### config.mk
export PLATFORM = ihp-sg13g2
export DESIGN_NAME = uart_word_tx
export DESIGN_NICKNAME = d
export VERILOG_FILES = /design/src/rtl/uart_word_tx.sv
export SDC_FILE = /design/constraint.sdc
export NUM_CORES = 1
export LEC_CHECK = 0
export BUFFER_PORTS_ARGS = -buffer_cell sg13g2_buf_2
export CORE_MARGIN = 20
export CORE_UTILIZATION = 50
export DETAILED_ROUTE_END_ITERATION = 8
export PLACE_DENSITY_LB_ADDON = 0.25
export SLEW_MARGIN = 20
export SYNTH_ARGS = -nofsm -noshare
export SYNTH_HDL_FRONTEND = slang
export SYNTH_SLANG_ARGS = --single-unit
export TNS_END_PERCENT = 10
### constraint.sdc
create_clock -name clock -period 1.1 [get_ports clock]
set_input_delay 0.055 -clock clock [delete_from_list [all_inputs] [get_ports clock]]
set_output_delay 0.055 -clock clock [all_outputs]
set_load 0.03 [all_outputs]
### src/rtl/uart_word_tx.sv
// uart_word_tx: pops words from a FIFO read port and sends their bytes MSB-byte first as 8N1 frames.
// Define UART_WORD_TX_PARITY_EN to send 8E1 frames (even parity bit before the stop bit).
module uart_word_tx #(
  parameter int WORD_SIZE = 32,
  parameter int WORD_PART = 8,
  parameter int BAUD      = 115200,
  parameter int CLK_FREQ  = 200_000_000
) (
  input  logic                 clock,
  input  logic                 rstn,
  input  logic                 fifo_empty,
  input  logic [WORD_SIZE-1:0] fifo_data,
  output logic                 read_req,
  output logic                 tx,
  output logic                 busy,
  output logic                 word_done
);
  localparam int DIV = CLK_FREQ / BAUD;
  localparam int NB  = WORD_SIZE / WORD_PART;
  localparam int CW  = (DIV > 1) ? $clog2(DIV) : 1;
  localparam int BIW = (WORD_PART > 1) ? $clog2(WORD_PART) : 1;
  localparam int BYW = (NB > 1) ? $clog2(NB) : 1;

  if (DIV < 2) begin : g_div_chk
    $error("uart_word_tx: CLK_FREQ/BAUD must be at least 2");
  end
  if (WORD_SIZE % WORD_PART != 0) begin : g_part_chk
    $error("uart_word_tx: WORD_SIZE must be a multiple of WORD_PART");
  end

`ifdef UART_WORD_TX_PARITY_EN
  typedef enum logic [2:0] {IDLE, FETCH, START, DATA, STOP, PARITY} state_t;
`else
  typedef enum logic [2:0] {IDLE, FETCH, START, DATA, STOP} state_t;
`endif

  state_t               state;
  logic [WORD_SIZE-1:0] word;
  logic [CW-1:0]        cnt;
  logic [BIW-1:0]       bit_idx;
  logic [BYW-1:0]       byte_idx;
  logic [WORD_PART-1:0] cur;
  logic                 last_tick;

  // the byte on the wire always sits at the top of the shift word
  assign cur       = word[WORD_SIZE-1 -: WORD_PART];
  assign last_tick = cnt == CW'(DIV - 1);

  always_ff @(posedge clock or negedge rstn) begin
    if (!rstn) begin
      state     <= IDLE;
      tx        <= 1'b1;
      read_req  <= 1'b0;
      busy      <= 1'b0;
      word_done <= 1'b0;
      word      <= '0;
      cnt       <= '0;
      bit_idx   <= '0;
      byte_idx  <= '0;
    end else begin
      read_req  <= 1'b0;
      word_done <= 1'b0;
      cnt       <= (state == IDLE || state == FETCH || last_tick) ? '0 : cnt + 1'b1;
      case (state)
        IDLE: if (!fifo_empty) begin
          read_req <= 1'b1;
          busy     <= 1'b1;
          state    <= FETCH;
        end
        FETCH: begin
          word     <= fifo_data;
          byte_idx <= '0;
          tx       <= 1'b0;
          state    <= START;
        end
        START: if (last_tick) begin
          bit_idx <= '0;
          tx      <= cur[0];
          state   <= DATA;
        end
        DATA: if (last_tick) begin
          if (bit_idx == BIW'(WORD_PART - 1)) begin
`ifdef UART_WORD_TX_PARITY_EN
            tx    <= ^cur;
            state <= PARITY;
`else
            tx    <= 1'b1;
            state <= STOP;
`endif
          end else begin
            bit_idx <= bit_idx + 1'b1;
            tx      <= cur[bit_idx + 1'b1];
          end
        end
`ifdef UART_WORD_TX_PARITY_EN
        PARITY: if (last_tick) begin
          tx    <= 1'b1;
          state <= STOP;
        end
`endif
        STOP: if (last_tick) begin
          if (byte_idx == BYW'(NB - 1)) begin
            busy      <= 1'b0;
            word_done <= 1'b1;
            state     <= IDLE;
          end else begin
            byte_idx <= byte_idx + 1'b1;
            word     <= word << WORD_PART;
            tx       <= 1'b0;
            state    <= START;
          end
        end
        default: state <= IDLE;
      endcase
    end
  end
endmodule

### ihp-sg13g2_excerpts/config.mk
# Some lines of ihp-sg13g2/config.mk
# The design's config.mk overrides what is set with ?=.
export DONT_USE_CELLS += \
sg13g2_lgcp_1 \
sg13g2_sighold \
sg13g2_slgcp_1 \
sg13g2_dfrbp_2
export IO_PLACER_V ?= Metal2
export IO_PLACER_H ?= Metal3
export CORE_MARGIN ?= 17.5
export PLACE_DENSITY ?= 0.65
export MIN_ROUTING_LAYER    ?= Metal2
export MAX_ROUTING_LAYER    ?= Metal5
### ihp-sg13g2_excerpts/tech.lef
# Some lines of ihp-sg13g2/lef/sg13g2_tech.lef
LAYER Metal1
  TYPE ROUTING ;
  DIRECTION HORIZONTAL ;
  PITCH 0.42 ;
  WIDTH 0.16 ;
END Metal1
LAYER Metal2
  TYPE ROUTING ;
  DIRECTION VERTICAL ;
  PITCH 0.48 ;
  WIDTH 0.20 ;
END Metal2
LAYER Metal3
  TYPE ROUTING ;
  DIRECTION HORIZONTAL ;
  PITCH 0.42 ;
  WIDTH 0.20 ;
END Metal3
LAYER Metal4
  TYPE ROUTING ;
  DIRECTION VERTICAL ;
  PITCH 0.48 ;
  WIDTH 0.20 ;
END Metal4
LAYER Metal5
  TYPE ROUTING ;
  DIRECTION HORIZONTAL ;
  PITCH 0.42 ;
  WIDTH 0.20 ;
END Metal5
# Some lines of ihp-sg13g2/lef/sg13g2_stdcell.lef
SITE CoreSite
  CLASS CORE ;
  SIZE 0.48 BY 3.78 ;
END CoreSite
### ihp-sg13g2_excerpts/setRC.tcl
# Some lines of ihp-sg13g2/setRC.tcl
# kohm/um and pF/um, for estimates until the routed wires are extracted.
set_layer_rc -layer Metal2 -resistance 2.53519E-03 -capacitance 1.69121E-04
set_layer_rc -layer Metal3 -resistance 1.54329E-03 -capacitance 1.82832E-04
set_layer_rc -layer Metal4 -resistance 6.31424E-04 -capacitance 1.66454E-04
set_layer_rc -layer Metal5 -resistance 6.84051E-04 -capacitance 8.57431E-05
set_wire_rc -signal -resistance 2.07259E-03 -capacitance 1.73072E-04
set_wire_rc -clock -resistance 2.48603E-03 -capacitance 1.44812E-04
### ihp-sg13g2_excerpts/cells.lib
/* Parts of the Liberty data used for synthesis and timing (excerpt, values as in the source).
   Cells: for some kinds of gate, the type with the most total area after synthesis of the first
   run. It also covers part of the worst setup path after synthesis of the first run. Some of that
   path's arcs have their delay table, with only the index points near the path's slews and loads.
   Of an arc's conditions, only those that set its delay on the path are kept. The other tables are
   samples, cut to their first index points. Other cells, attributes and tables are omitted. */
/* ihp-sg13g2/lib/sg13g2_stdcell_typ_1p20V_25C.lib */
library (sg13g2_stdcell_typ_1p20V_25C) {
  delay_model : table_lookup;
  capacitive_load_unit (1,pf);
  leakage_power_unit : "1pW";
  time_unit : "1ns";
  voltage_unit : "1V";
  nom_temperature : 25;
  nom_voltage : 1.2;
  operating_conditions (sg13g2_stdcell_typ_1p20V_25C) {
    process : 1;
    temperature : 25;
    voltage : 1.2;
  }
  lu_table_template (TIMING_DELAY_7x7ds1) {
    variable_1 : input_net_transition;
    variable_2 : total_output_net_capacitance;
  }
  power_lut_template (passive_POWER_7x1ds1) {
    variable_1 : input_transition_time;
  }
  cell (sg13g2_a21o_1) {
    area : 12.7008;
    cell_leakage_power : 158.296;
    pin (X) {
      direction : "output";
      function : "((A1*A2)+B1)";
    }
    pin (A1) {
      direction : "input";
      capacitance : 0.00271758;
      rise_capacitance : 0.00270998;
      fall_capacitance : 0.00272519;
    }
    pin (A2) {
      direction : "input";
      capacitance : 0.00280734;
      rise_capacitance : 0.00285139;
      fall_capacitance : 0.00276328;
    }
    pin (B1) {
      direction : "input";
      capacitance : 0.00263163;
      rise_capacitance : 0.00269596;
      fall_capacitance : 0.00256731;
    }
  }
  cell (sg13g2_buf_16) {
    area : 45.36;
    cell_leakage_power : 1385.39;
    pin (X) {
      direction : "output";
      function : "A";
      timing () {
        related_pin : "A";
        timing_sense : positive_unate;
        timing_type : combinational;
        cell_fall (TIMING_DELAY_7x7ds1) {
          index_1 ("0.0186, 0.0966");
          index_2 ("0.001, 0.3744");
          values ( \
            "0.0631229, 0.12956", \
            "0.100157, 0.167888" \
          );
        }
      }
    }
    pin (A) {
      direction : "input";
      capacitance : 0.0170499;
      rise_capacitance : 0.0173358;
      fall_capacitance : 0.016764;
    }
  }
  cell (sg13g2_dfrbpq_1) {
    area : 48.9888;
    cell_leakage_power : 510.516;
    pin (Q) {
      direction : "output";
      function : "IQ";
      timing () {
        related_pin : "CLK";
        timing_sense : non_unate;
        timing_type : rising_edge;
        cell_rise (TIMING_DELAY_7x7ds1) {
          index_1 ("0.0186, 0.0966");
          index_2 ("0.001, 0.0234");
          values ( \
            "0.156312, 0.221556", \
            "0.193883, 0.259702" \
          );
        }
      }
    }
    pin (CLK) {
      direction : "input";
      capacitance : 0.00276968;
      rise_capacitance : 0.00296935;
      fall_capacitance : 0.00253673;
      internal_power () {
        rise_power (passive_POWER_7x1ds1) {
          index_1 ("0.0186, 0.0966");
          values ( \
            "0.0110468, 0.0106605" \
          );
        }
      }
    }
    pin (D) {
      direction : "input";
      capacitance : 0.00141962;
      rise_capacitance : 0.00140953;
      fall_capacitance : 0.00142972;
    }
    pin (RESET_B) {
      direction : "input";
      capacitance : 0.00508666;
      rise_capacitance : 0.00509659;
      fall_capacitance : 0.00507838;
    }
    ff (IQ,IQN) {
      clear : "RESET_B'";
      clocked_on : "CLK";
      next_state : "D";
    }
  }
  cell (sg13g2_mux2_1) {
    area : 18.144;
    cell_leakage_power : 246.339;
    pin (X) {
      direction : "output";
      function : "(!S*A0)+(S*A1)";
      timing () {
        related_pin : "S";
        timing_sense : negative_unate;
        timing_type : combinational;
        when : "(A0 * !A1)";
        cell_rise (TIMING_DELAY_7x7ds1) {
          index_1 ("0.0186, 0.0966, 0.174");
          index_2 ("0.001, 0.0234");
          values ( \
            "0.115562, 0.184804", \
            "0.148863, 0.218209", \
            "0.169573, 0.238893" \
          );
        }
      }
    }
    pin (A0) {
      direction : "input";
      capacitance : 0.00278055;
      rise_capacitance : 0.00282301;
      fall_capacitance : 0.00273808;
    }
    pin (A1) {
      direction : "input";
      capacitance : 0.00288461;
      rise_capacitance : 0.0029269;
      fall_capacitance : 0.00284232;
    }
    pin (S) {
      direction : "input";
      capacitance : 0.00505031;
      rise_capacitance : 0.00509659;
      fall_capacitance : 0.00500403;
    }
  }
  cell (sg13g2_nand3_1) {
    area : 9.072;
    pin (Y) {
      direction : "output";
      function : "!(A*B*C)";
      timing () {
        related_pin : "A";
        timing_sense : negative_unate;
        timing_type : combinational;
        cell_fall (TIMING_DELAY_7x7ds1) {
          index_1 ("0.0186, 0.0966, 0.174");
          index_2 ("0.001, 0.0234");
          values ( \
            "0.0439296, 0.180243", \
            "0.0694206, 0.217081", \
            "0.0856332, 0.252329" \
          );
        }
      }
    }
    pin (A) {
      direction : "input";
      capacitance : 0.00287977;
      rise_capacitance : 0.00291574;
      fall_capacitance : 0.0028438;
    }
    pin (B) {
      direction : "input";
      capacitance : 0.00300949;
      rise_capacitance : 0.00311491;
      fall_capacitance : 0.00290407;
    }
    pin (C) {
      direction : "input";
      capacitance : 0.00297917;
      rise_capacitance : 0.00310025;
      fall_capacitance : 0.00285809;
    }
  }
  cell (sg13g2_nor4_2) {
    area : 21.7728;
    pin (Y) {
      direction : "output";
      function : "!(A+B+C+D)";
      timing () {
        related_pin : "D";
        timing_sense : negative_unate;
        timing_type : combinational;
        cell_rise (TIMING_DELAY_7x7ds1) {
          index_1 ("0.0186, 0.0966, 0.174");
          index_2 ("0.001, 0.0468, 0.078");
          values ( \
            "0.0622659, 0.339914, 0.524625", \
            "0.0865372, 0.365531, 0.550956", \
            "0.10441, 0.392836, 0.578081" \
          );
        }
      }
    }
    pin (A) {
      direction : "input";
      capacitance : 0.00575888;
      rise_capacitance : 0.00569235;
      fall_capacitance : 0.0058254;
    }
    pin (B) {
      direction : "input";
      capacitance : 0.00571716;
      rise_capacitance : 0.00569981;
      fall_capacitance : 0.0057345;
    }
    pin (C) {
      direction : "input";
      capacitance : 0.00567206;
      rise_capacitance : 0.00570015;
      fall_capacitance : 0.00564397;
    }
    pin (D) {
      direction : "input";
      capacitance : 0.00553397;
      rise_capacitance : 0.00571868;
      fall_capacitance : 0.00534926;
    }
  }
  cell (sg13g2_or3_1) {
    area : 12.7008;
    pin (X) {
      direction : "output";
      function : "(A+B+C)";
      timing () {
        related_pin : "B";
        timing_sense : positive_unate;
        timing_type : combinational;
        cell_fall (TIMING_DELAY_7x7ds1) {
          index_1 ("0.0186, 0.0966");
          index_2 ("0.001, 0.0234, 0.039");
          values ( \
            "0.128107, 0.203094, 0.240933", \
            "0.156272, 0.231527, 0.269774" \
          );
        }
      }
    }
    pin (A) {
      direction : "input";
      capacitance : 0.00259423;
      rise_capacitance : 0.00260481;
      fall_capacitance : 0.00258366;
    }
    pin (B) {
      direction : "input";
      capacitance : 0.00252763;
      rise_capacitance : 0.00256438;
      fall_capacitance : 0.00249088;
    }
    pin (C) {
      direction : "input";
      capacitance : 0.00240308;
      rise_capacitance : 0.00249939;
      fall_capacitance : 0.00230678;
    }
  }
}
# [Use of the excerpt's cells after synthesis of the first run]
[synth_cells_by_type] lib_cell="dfrbpq_1" count=55 total_area_um2=2694.4
[synth_cells_by_type] lib_cell="mux2_1" count=50 total_area_um2=907.2
[synth_cells_by_type] lib_cell="a21o_1" count=11 total_area_um2=139.7
[synth_cells_by_type] lib_cell="buf_16" count=3 total_area_um2=136.1
[synth_cells_by_type] lib_cell="nand3_1" count=6 total_area_um2=54.4
[synth_cells_by_type] lib_cell="nor4_2" count=1 total_area_um2=21.8
[synth_cells_by_type] lib_cell="or3_1" count=1 total_area_um2=12.7
[synth_cells_by_type] lib_cell="types not in the excerpt (26)" count=107 total_area_um2=1052.3
[synth_cells_by_type] lib_cell="total" count=234 total_area_um2=5018.6

# [Worst setup path after synthesis of the first run, arc by arc]
# No wires, ideal clock.
[synth_path_start] kind="register to register" launch_clock_arrival_ns=0.0000
[synth_arcs] lib_cell="dfrbpq_1" arc="CLK to Q" edges="rise to rise" input_transition_ns=0.0000 fanout=6 output_load_pF=0.0199 arc_delay_ns=0.2024 out_arrival_ns=0.2024
[synth_arcs] lib_cell="nand3_1" arc="A to Y" edges="rise to fall" input_transition_ns=0.0899 fanout=1 output_load_pF=0.0054 arc_delay_ns=0.0957 out_arrival_ns=0.2981
[synth_arcs] lib_cell="nor4_2" arc="D to Y" edges="fall to rise" input_transition_ns=0.0794 fanout=4 output_load_pF=0.0150 arc_delay_ns=0.1661 out_arrival_ns=0.4642
[synth_arcs] lib_cell="a21oi_2" arc="A2 to Y" edges="rise to fall" input_transition_ns=0.1891 fanout=3 output_load_pF=0.0082 arc_delay_ns=0.1086 out_arrival_ns=0.5728
[synth_arcs] lib_cell="or3_1" arc="B to X" edges="fall to fall" input_transition_ns=0.0646 fanout=1 output_load_pF=0.0084 arc_delay_ns=0.1696 out_arrival_ns=0.7425
[synth_arcs] lib_cell="buf_8" arc="A to X" edges="fall to fall" input_transition_ns=0.0505 fanout=7 output_load_pF=0.0703 arc_delay_ns=0.1028 out_arrival_ns=0.8453
[synth_arcs] lib_cell="buf_16" arc="A to X" edges="fall to fall" input_transition_ns=0.0423 fanout=10 output_load_pF=0.0500 arc_delay_ns=0.0832 out_arrival_ns=0.9284
[synth_arcs] lib_cell="mux2_1" arc="S to X" edges="fall to rise" input_transition_ns=0.0260 fanout=1 output_load_pF=0.0014 arc_delay_ns=0.1200 out_arrival_ns=1.0485
[synth_path_end] arrival_ns=1.0485 t_required_ns=0.9819 path_slack_ns=-0.0666

==> results.yml, run 1 <==
clock_network:
  htree_levels: 3
  clkTransAtPathRegs_ns: 0.05
  numCtsBuffers: 9
  cts_root_buffer: "buf_4"
  cts.sinks: 55
  clock_path_buffers: 2
  cts_tree: "done"
  clock_latency_ns: 0.24
die:
  dieArea_um2: 19700
  start_util: 0.532
  die_h_um: 140
  row_count: 25
  num_io_pins: 39
  core_um2: 9430
  well_tap_count: 0
  die_w_um: 140
final_layout:
  final_layout_size_suffix_gt1_frac: 0.241
  diodes: 0
  multi_input_area_um2: 2090
  fillers: 493
  fin_util: 0.624
  fin_nets: 366
  areaGrowthSynthToFinish_pct: 17.2
  final-seq-area_um2: 2700
synthesis:
  synth_comb_area_leader: "multiplexers"
  ys_ff_latch: 55
  mappedNetlistNets: 269
  syn_avg_cell_area_um2: 21.4
  synth_compound_area_frac: 0.0629
  ys.flop_type: "dfrbpq_1"
  synth.top_cells.by_count: "55 x dfrbpq_1, 50 x mux2_1, 17 x nor2_1"
  synth_most_common_cell: "dfrbpq_1"
  synth_area_leader_cell: "dfrbpq_1"
  synthTopCellsByArea: "dfrbpq_1 54%, mux2_1 18%, a21o_1 2.8%"
  ys_seq_area_frac: 0.537
  synthMuxAreaShare: 0.197
  synth.distinct_cells: 33
  yosysTopAreaCellShare: 0.537
  synth-simple-area-share: 0.128
  ys_warn_count: 1
  synth_xor_area_frac: 0.0289
  netlist_instances: 234
  netlist_area_um2: 5020
placed_design:
  gp_congestion: 0.498
  place_ws_ns: -0.0330
  post-dp-hpwl_um: 6260
  io_buffers: 38
sta:
  skew_ns: 0.00739
  whs_ns: 0.0325
  tightestPinTransition_ns: 0.282
  fanout_violations: 0
  hold_viol: 0
  fmax_ghz: 0.903
  layout_setup_ws_ns: -0.00708
  setup_tns_ns: -0.0288
  maxSlewHeadroom: 0.888
  setup_violations: 7
  rsz0062_at_grt: "true"
  drv_slew: 0
  layout_worst_path_cycle_share: 1.01
  min_period_ns: 1.11
routing:
  totalWireLength_um: 8000
  wl_per_cell_um: 23.8
  drt_iter0_markers: 89
  vias_per_cell: 5.82
  vias: 1954
  detail-route-antenna-nets: 0
  drc_errors: 0
  dr.pass1.iters: 4
global_routing:
  grt_pass1_vias: 2139
  gr-total-overflow: 0
  grt_usage: 0.0586
  grt_first_pass_wirelength_um: 12800
  antenna_found_initial: 0
  grt_max_degree: 9
power:
  peakVddDrop_mv: 14.6
  power_density_nw_per_um2: 993
  p_leak_nw: 255
worst_setup_path:
  end_kind: "flop"
  crit_type: "reg -> reg"
  required_ns: 1.22
  start_kind: "flop"
  worstPathMaxFanout: 4
  arrival_ns: 1.23
run_status:
  status: "finished, violations left"
  violations: "negative setup slack"
job:
  timing.max_cap.violations: 0
worst_hold_path:
  hold_class: "in -> reg"
-- worst max-delay path, stage by stage (launching register included) --
cell and delay, ns:
dfrbpq_2 0.20, nand2_2 0.07, nor4_2 0.16, buf_1 0.12
nand2_1 0.08, buf_1 0.12, mux2_1 0.15, a21o_1 0.10
-- state kept, by name (all words and copies together) (netlist names) --
signal	count
word	32
byte_idx	2
state	3
bit_idx	3
tx	1
cnt	11
word_done	1
busy	1
read_req	1
-- logic make-up (layout without fill, tap and decap cells) --
family,after synthesis,after routing
flip-flops,55,55
AO/OA/AOI/OAI,29,29
XOR/XNOR,10,10
multiplexers,54,54
AND/OR/NAND/NOR,71,71
buffers and inverters,15,117
-- report_power, final --
part           internal [mW]  total (mW)  switching [mW]
Sequential              3.68        3.92           0.238
Combinational          0.681        1.13           0.451
Clock                  0.366       0.794           0.429
-- worst paths after layout --
path                       cells past startpoint    startpoint        end  slack [ns]
min reg2reg                                    2   byte_idx[0]  word_done        0.31
max                                            7        cnt[7]   state[0]      -0.007
min in group asynchronous                      2          rstn    word[1]        0.35
max reg2reg                                    7        cnt[7]   state[0]      -0.007
max in group asynchronous                      4          rstn   word[30]        0.30
min                                            3  fifo_data[0]    word[0]        0.03
-- metal layers --
layer / wire [um] / GRT usage
Metal2: 4280 / 0.143
Metal3: 3620 / 0.0972
Metal4: 102 / 0
Metal5: 0 / 0
-- repair_timing --
item                       in CTS  in global routing
cloned                          0                  0
hold endpoints to repair        2                  0
setup buffers                   2                  1
resized for setup               2                  3
hold buffers                    2                  0
setup endpoints to repair      35                 47
pin swaps                       2                  3
-- metrics by stage --
step,cell area (um^2),total power [mW],cells
final,5880,5.84,336
after floorplan,5020,4.71,234
after global placement,5640,5.04,315
after CTS,5870,5.88,335
after global routing,5880,6.08,336
after detailed placement,5640,5.08,315
-- cell usage in the layout, fill, tap and decap left out, drive strengths merged, types with 3 or more instances in the layout --
master,Yosys,routed
and2,10,10
a21oi,8,8
nand3,6,6
mux2,54,54
inv,6,7
nand2,13,13
xor2,5,5
buf,9,108
a21o,11,11
o21ai,8,8
xnor2,5,5
nor2,17,17
and3,3,3
or2,3,3
nor3,6,6
dfrbpq,55,55
nand2b,4,4
nand4,3,3
-- cell type report --
| cell class | instances | share of cell area |
|---|---|---|
| Timing Repair Buffer | 95 | 0.149 |
| Clock buffer | 15 | 0.0296 |
| Clock inverter | 1 | 0.000925 |
| Sequential cell | 55 | 0.459 |
| Multi-Input combinational cell | 164 | 0.356 |
| Inverter | 6 | 0.00555 |
(Power assumes the default switching activity.)
==> run 2, diff against run 1 <==
--- a/config.mk
+++ b/config.mk
@@ -5,6 +5,7 @@
 export SDC_FILE = /design/constraint.sdc
 export NUM_CORES = 1
 export LEC_CHECK = 0
+export ABC_AREA = 1
 export BUFFER_PORTS_ARGS = -buffer_cell sg13g2_buf_2
 export CORE_MARGIN = 20
 export CORE_UTILIZATION = 50
==> results.yml, run 2 <==
routing:
  dr.pass1.iters: 4
  drt_iter0_markers: 118
  vias: 2319
  wl_per_cell_um: 19.6
  totalWireLength_um: 8690
  drc_errors: 0
  detail-route-antenna-nets: 0
  vias_per_cell: 5.23
synthesis:
  ys_warn_count: 1
  synthTopCellsByArea: "dfrbpq_1 55%, nand2_1 11%, o21ai_1 9.4%"
  synthMuxAreaShare: 0
  synth.top_cells.by_count: "72 x nand2_1, 55 x dfrbpq_1, 51 x o21ai_1"
  synth.distinct_cells: 24
  synth-simple-area-share: 0.229
  ys_seq_area_frac: 0.550
  mappedNetlistNets: 366
  yosysTopAreaCellShare: 0.550
  synth_comb_area_leader: "simple AND/OR/NAND/NOR gates"
  netlist_area_um2: 4900
  netlist_instances: 331
  synth_area_leader_cell: "dfrbpq_1"
  syn_avg_cell_area_um2: 14.8
  ys_ff_latch: 55
  synth_xor_area_frac: 0
  synth_compound_area_frac: 0.139
  synth_most_common_cell: "nand2_1"
  ys.flop_type: "dfrbpq_1"
sta:
  rsz0062_at_grt: "true"
  setup_violations: 24
  layout_worst_path_cycle_share: 1.04
  min_period_ns: 1.15
  fanout_violations: 0
  hold_viol: 0
  layout_setup_ws_ns: -0.0472
  tightestPinTransition_ns: 0.216
  fmax_ghz: 0.872
  setup_tns_ns: -0.651
  drv_slew: 0
  skew_ns: 0.00469
  maxSlewHeadroom: 0.914
power:
  p_leak_nw: 234
  peakVddDrop_mv: 13.6
  power_density_nw_per_um2: 1090
clock_network:
  clock_latency_ns: 0.23
  clock_path_buffers: 2
  cts_root_buffer: "buf_4"
  htree_levels: 3
  cts.sinks: 55
  numCtsBuffers: 9
  clkTransAtPathRegs_ns: 0.05
  cts_tree: "done"
worst_setup_path:
  r2r_cells: 9
  arrival_ns: 1.26
  max_stage_delay_ns: 0.19
  crit_type: "reg -> reg"
  crit_chain: "inv_1, nand2_2, nor3_2, nand3b_1, a21oi_2, buf_8, buf_4, nor2_1, a21oi_1"
  start_kind: "flop"
  required_ns: 1.21
  crit_path_top_delay_cell: "dfrbpq_1"
  end_kind: "flop"
  worstPathMaxFanout: 8
final_layout:
  layout_common_cells: "59 x nand2_1, 55 x buf_2, 53 x dfrbpq_1"
  final_common_cell: "nand2_1"
  diodes: 0
  fin_area_um2: 6200
  fin_nets: 479
  fin_util: 0.667
  fin_cells: 443
  largest_register_ff_count: 32
  final_layout_size_suffix_gt1_frac: 0.242
  top_regs: "word (32), cnt (11)"
  areaGrowthSynthToFinish_pct: 26.6
  top_register: "word"
run_status:
  violations: "negative setup slack"
  status: "finished, violations left"
placed_design:
  io_buffers: 38
  post-dp-hpwl_um: 6670
  place_ws_ns: -0.0612
  dp.cells: 419
  gp_congestion: 0.500
  place_area_um2: 5630
global_routing:
  top_usage_layer: "Metal2"
  gr-total-overflow: 0
  antenna_found_initial: 0
  grt_first_pass_wirelength_um: 13900
  grt_max_degree: 9
  grt_usage: 0.0627
  grt_pass1_vias: 2381
  grt_use_metal3: 0.0976
  grt_use_metal2: 0.161
  grt_util_metal4: 0
worst_hold_path:
  hold_class: "in -> reg"
  min_delay_path_depth: 3
die:
  die_w_um: 139
  row_count: 25
  num_io_pins: 39
  start_util: 0.527
  die_h_um: 139
  well_tap_count: 0
  core_um2: 9300
  dieArea_um2: 19300
job:
  timing.max_cap.violations: 0
## run 2: cell families (layout without fill, tap and decap cells)
kind of cell / after synthesis / in the layout
and+or+nand+nor: 141 / 141
buffers and inverters: 61 / 173
DFF: 55 / 55
AOI/OAI and AO/OA: 74 / 74
## run 2: cell type report
cell class,instances,area (um^2)
Fill cell,478,3100
Sequential cell,55,2700
Multi-Input combinational cell,215,1890
Timing Repair Buffer,114,1210
Inverter,49,270
Clock buffer,9,131
Clock inverter,1,5.44
## run 2: per-stage QoR
| step | total power [mW] | hold slack (ns) |
|---|---|---|
| after floorplan | 5.22 | 0.119 |
| after global placement | 5.76 | 0.194 |
| after detailed placement | 5.82 | 0.198 |
| after CTS | 6.64 | 0.0166 |
| after global routing | 7.10 | 0.0144 |
| final | 6.74 | 0.0248 |
## run 2: critical path: cells and delay by family, from the launching register on
family          cells  cell delay, ns
simple gates        4            0.33
flops               1            0.19
compound gates      2            0.22
buf+inv             3            0.29
## run 2: report_power, final
part | internal (mW) | total (mW) | switching [mW]
Sequential | 3.86 | 4.08 | 0.215
Combinational | 0.871 | 1.95 | 1.08
Clock | 0.305 | 0.722 | 0.417
## run 2: timing repair
item | 4_1_cts | 5_1_grt
endpoints found under the setup margin | 35 | 50
hold endpoints to repair | 9 | 0
setup buffers | 2 | 3
resized for setup | 18 | 30
pin swaps | 3 | 9
hold buffers | 9 | 0
## run 2: worst paths after layout
| path | start | endpoint | slack (ns) |
|---|---|---|---|
| min in group asynchronous | rstn | cnt[8] | 0.07 |
| max in group asynchronous | rstn | word[5] | 0.65 |
| setup reg to reg | cnt[3] | word[26] | -0.05 |
| setup / recovery | cnt[3] | word[26] | -0.05 |
| hold reg to reg | bit_idx[2] | bit_idx[2] | 0.30 |
| hold / removal | fifo_data[29] | word[29] | 0.02 |
## run 2: metal layers
metal   vias to the layer above  wire length (um)
Metal5                        -                 0
Metal4                        0                89
Metal3                       12              3670
Metal2                      984              4930
Metal1                     1323                 -
==> run 3, diff against run 2 <==
--- a/config.mk
+++ b/config.mk
@@ -7,10 +7,12 @@
 export LEC_CHECK = 0
 export ABC_AREA = 1
 export BUFFER_PORTS_ARGS = -buffer_cell sg13g2_buf_2
+export CORE_ASPECT_RATIO = 1.5
 export CORE_MARGIN = 20
 export CORE_UTILIZATION = 50
 export DETAILED_ROUTE_END_ITERATION = 8
 export PLACE_DENSITY_LB_ADDON = 0.25
+export SETUP_SLACK_MARGIN = 0.2
 export SLEW_MARGIN = 20
 export SYNTH_ARGS = -nofsm -noshare
 export SYNTH_HDL_FRONTEND = slang
==> results.yml, run 3 (synthesized netlist as in run 2, its figures left out) <==
routing:
  drt_iter0_markers: 103
  totalWireLength_um: 9080
  vias_per_cell: 5.31
  wl_per_cell_um: 19.5
  detail-route-antenna-nets: 0
  vias: 2470
  drc_errors: 0
  dr.pass1.iters: 4
placed_design:
  post-dp-hpwl_um: 6900
  gp_congestion: 0.518
  io_buffers: 38
die:
  core_um2: 9450
  well_tap_count: 0
  die_h_um: 161
  dieArea_um2: 19500
  row_count: 31
  die_w_um: 121
  start_util: 0.518
  num_io_pins: 39
sta:
  setup_violations: 28
  maxSlewHeadroom: 0.923
  drv_slew: 0
  whs_ns: 0.0582
  setup_tns_ns: -0.649
  fmax_ghz: 0.858
  fanout_violations: 0
  skew_ns: 0.00468
  min_period_ns: 1.16
  layout_setup_ws_ns: -0.0648
  layout_worst_path_cycle_share: 1.06
  tightestPinTransition_ns: 0.194
  rsz0062_at_grt: "true"
  hold_viol: 0
power:
  sw_frac_of_total: 0.256
  power.share.combinational: 0.307
  clkPwrFrac: 0.110
  power_density_nw_per_um2: 1080
  p_leak_nw: 232
  peakVddDrop_mv: 26.4
  power_frac_seq: 0.583
  internal_power_mw: 5.20
  switchingPower_mw: 1.79
final_layout:
  final_layout_size_suffix_gt1_frac: 0.260
  diodes: 0
  final_common_cell: "buf_1"
  areaGrowthSynthToFinish_pct: 32.2
  top_register: "word"
  top_regs: "word (32), cnt (11)"
  fin_nets: 496
  largest_register_ff_count: 32
  layout_common_cells: "65 x buf_1, 59 x nand2_1, 51 x o21ai_1"
clock_network:
  cts.sinks: 55
  htree_levels: 3
  cts_tree: "done"
  clock_latency_ns: 0.23
  clock_path_buffers: 2
  clkTransAtPathRegs_ns: 0.05
  cts_root_buffer: "buf_4"
  numCtsBuffers: 9
worst_setup_path:
  start_kind: "flop"
  arrival_ns: 1.28
  required_ns: 1.22
  worstPathMaxFanout: 4
  crit_type: "reg -> reg"
  end_kind: "flop"
  r2r_cells: 9
global_routing:
  gr-total-overflow: 0
  grt_first_pass_wirelength_um: 14600
  grt_use_metal2: 0.189
  grt_util_metal4: 0.00239
  grt_use_metal3: 0.0882
  grt_usage: 0.0670
  top_usage_layer: "Metal2"
  antenna_found_initial: 0
  grt_max_degree: 9
  grt_pass1_vias: 2448
job:
  timing.max_cap.violations: 0
run_status:
  violations: "negative setup slack"
  status: "finished, violations left"
worst_hold_path:
  min_delay_path_depth: 3
  hold_class: "in -> reg"
## run 3: cell count changes in the layout (fill, tap and decap cells not counted), moves of 3 or more
cell | before | now
a21oi_1 | 18 | 13
a21oi_2 | 3 | 8
buf_1 | 40 | 65
buf_2 | 55 | 46
buf_8 | 7 | 11
dfrbpq_1 | 53 | 50
dfrbpq_2 | 2 | 5
inv_1 | 48 | 44
inv_2 | 2 | 6
nor3_1 | 12 | 9
nor3_2 | 3 | 6
## run 3: worst max-delay path, stage by stage, from the launching register on
cell,delay [ns]
dfrbpq_2,0.20
nand2_2,0.06
buf_2,0.08
nor3_2,0.11
nand4_1,0.18
nor3_2,0.18
buf_1,0.11
nand3_1,0.06
nand2_1,0.04
nor2b_1,0.03
## run 3: what timing repair did
item,in CTS,in global routing
pin swaps,12,12
endpoints found under the hold margin,10,0
endpoints found under the setup margin,51,51
hold buffers,10,0
setup buffers,8,5
resized for setup,31,25
## run 3: final cells by class
class                      instances  area [um^2]
clock buffer                      14          167
clock inverter                     1         5.44
fill                             455         2970
inverter                          49          278
multi-input combinational        215         1960
sequential                        55         2700
timing repair buffer             131         1360
## run 3: stage by stage
stage / utilization / worst slack, ns / area [um^2] / power [mW] / cells
floorplan: - / 0.105 / 4960 / 5.26 / 331
global placement: 0.608 / -0.0276 / 5740 / 5.85 / 427
detailed placement: 0.608 / -0.0725 / 5740 / 5.91 / 427
CTS: 0.670 / -0.0379 / 6330 / 6.90 / 460
global route: 0.685 / -0.165 / 6480 / 7.37 / 465
finish: 0.685 / -0.0648 / 6480 / 6.98 / 465
## run 3: routing by layer
layer,wire length (um),share of wire,vias to the layer above
Metal1,-,-,1369
Metal2,5450,0.60,1056
Metal3,3280,0.36,45
Metal4,354,0.039,0
Metal5,0,0,-
## run 3: final timing paths
check | from | to | slack [ns]
max | cnt[1] | cnt[10] | -0.06
min in group asynchronous | rstn | word[1] | 0.36
min | fifo_data[26] | word[26] | 0.06
min reg2reg | word[26] | word[26] | 0.31
max in group asynchronous | rstn | word[0] | 0.30
max reg2reg | cnt[1] | cnt[10] | -0.06
## run 3: power by group through the flow
stage / clock network (mW) / registers, mW / logic (mW)
CTS: 0.795 / 4.07 / 2.04
global placement: 0 / 4.08 / 1.77
floorplan: 0 / 4.09 / 1.17
global route: 0.858 / 4.12 / 2.39
finish: 0.771 / 4.07 / 2.14
detailed placement: 0 / 4.10 / 1.82
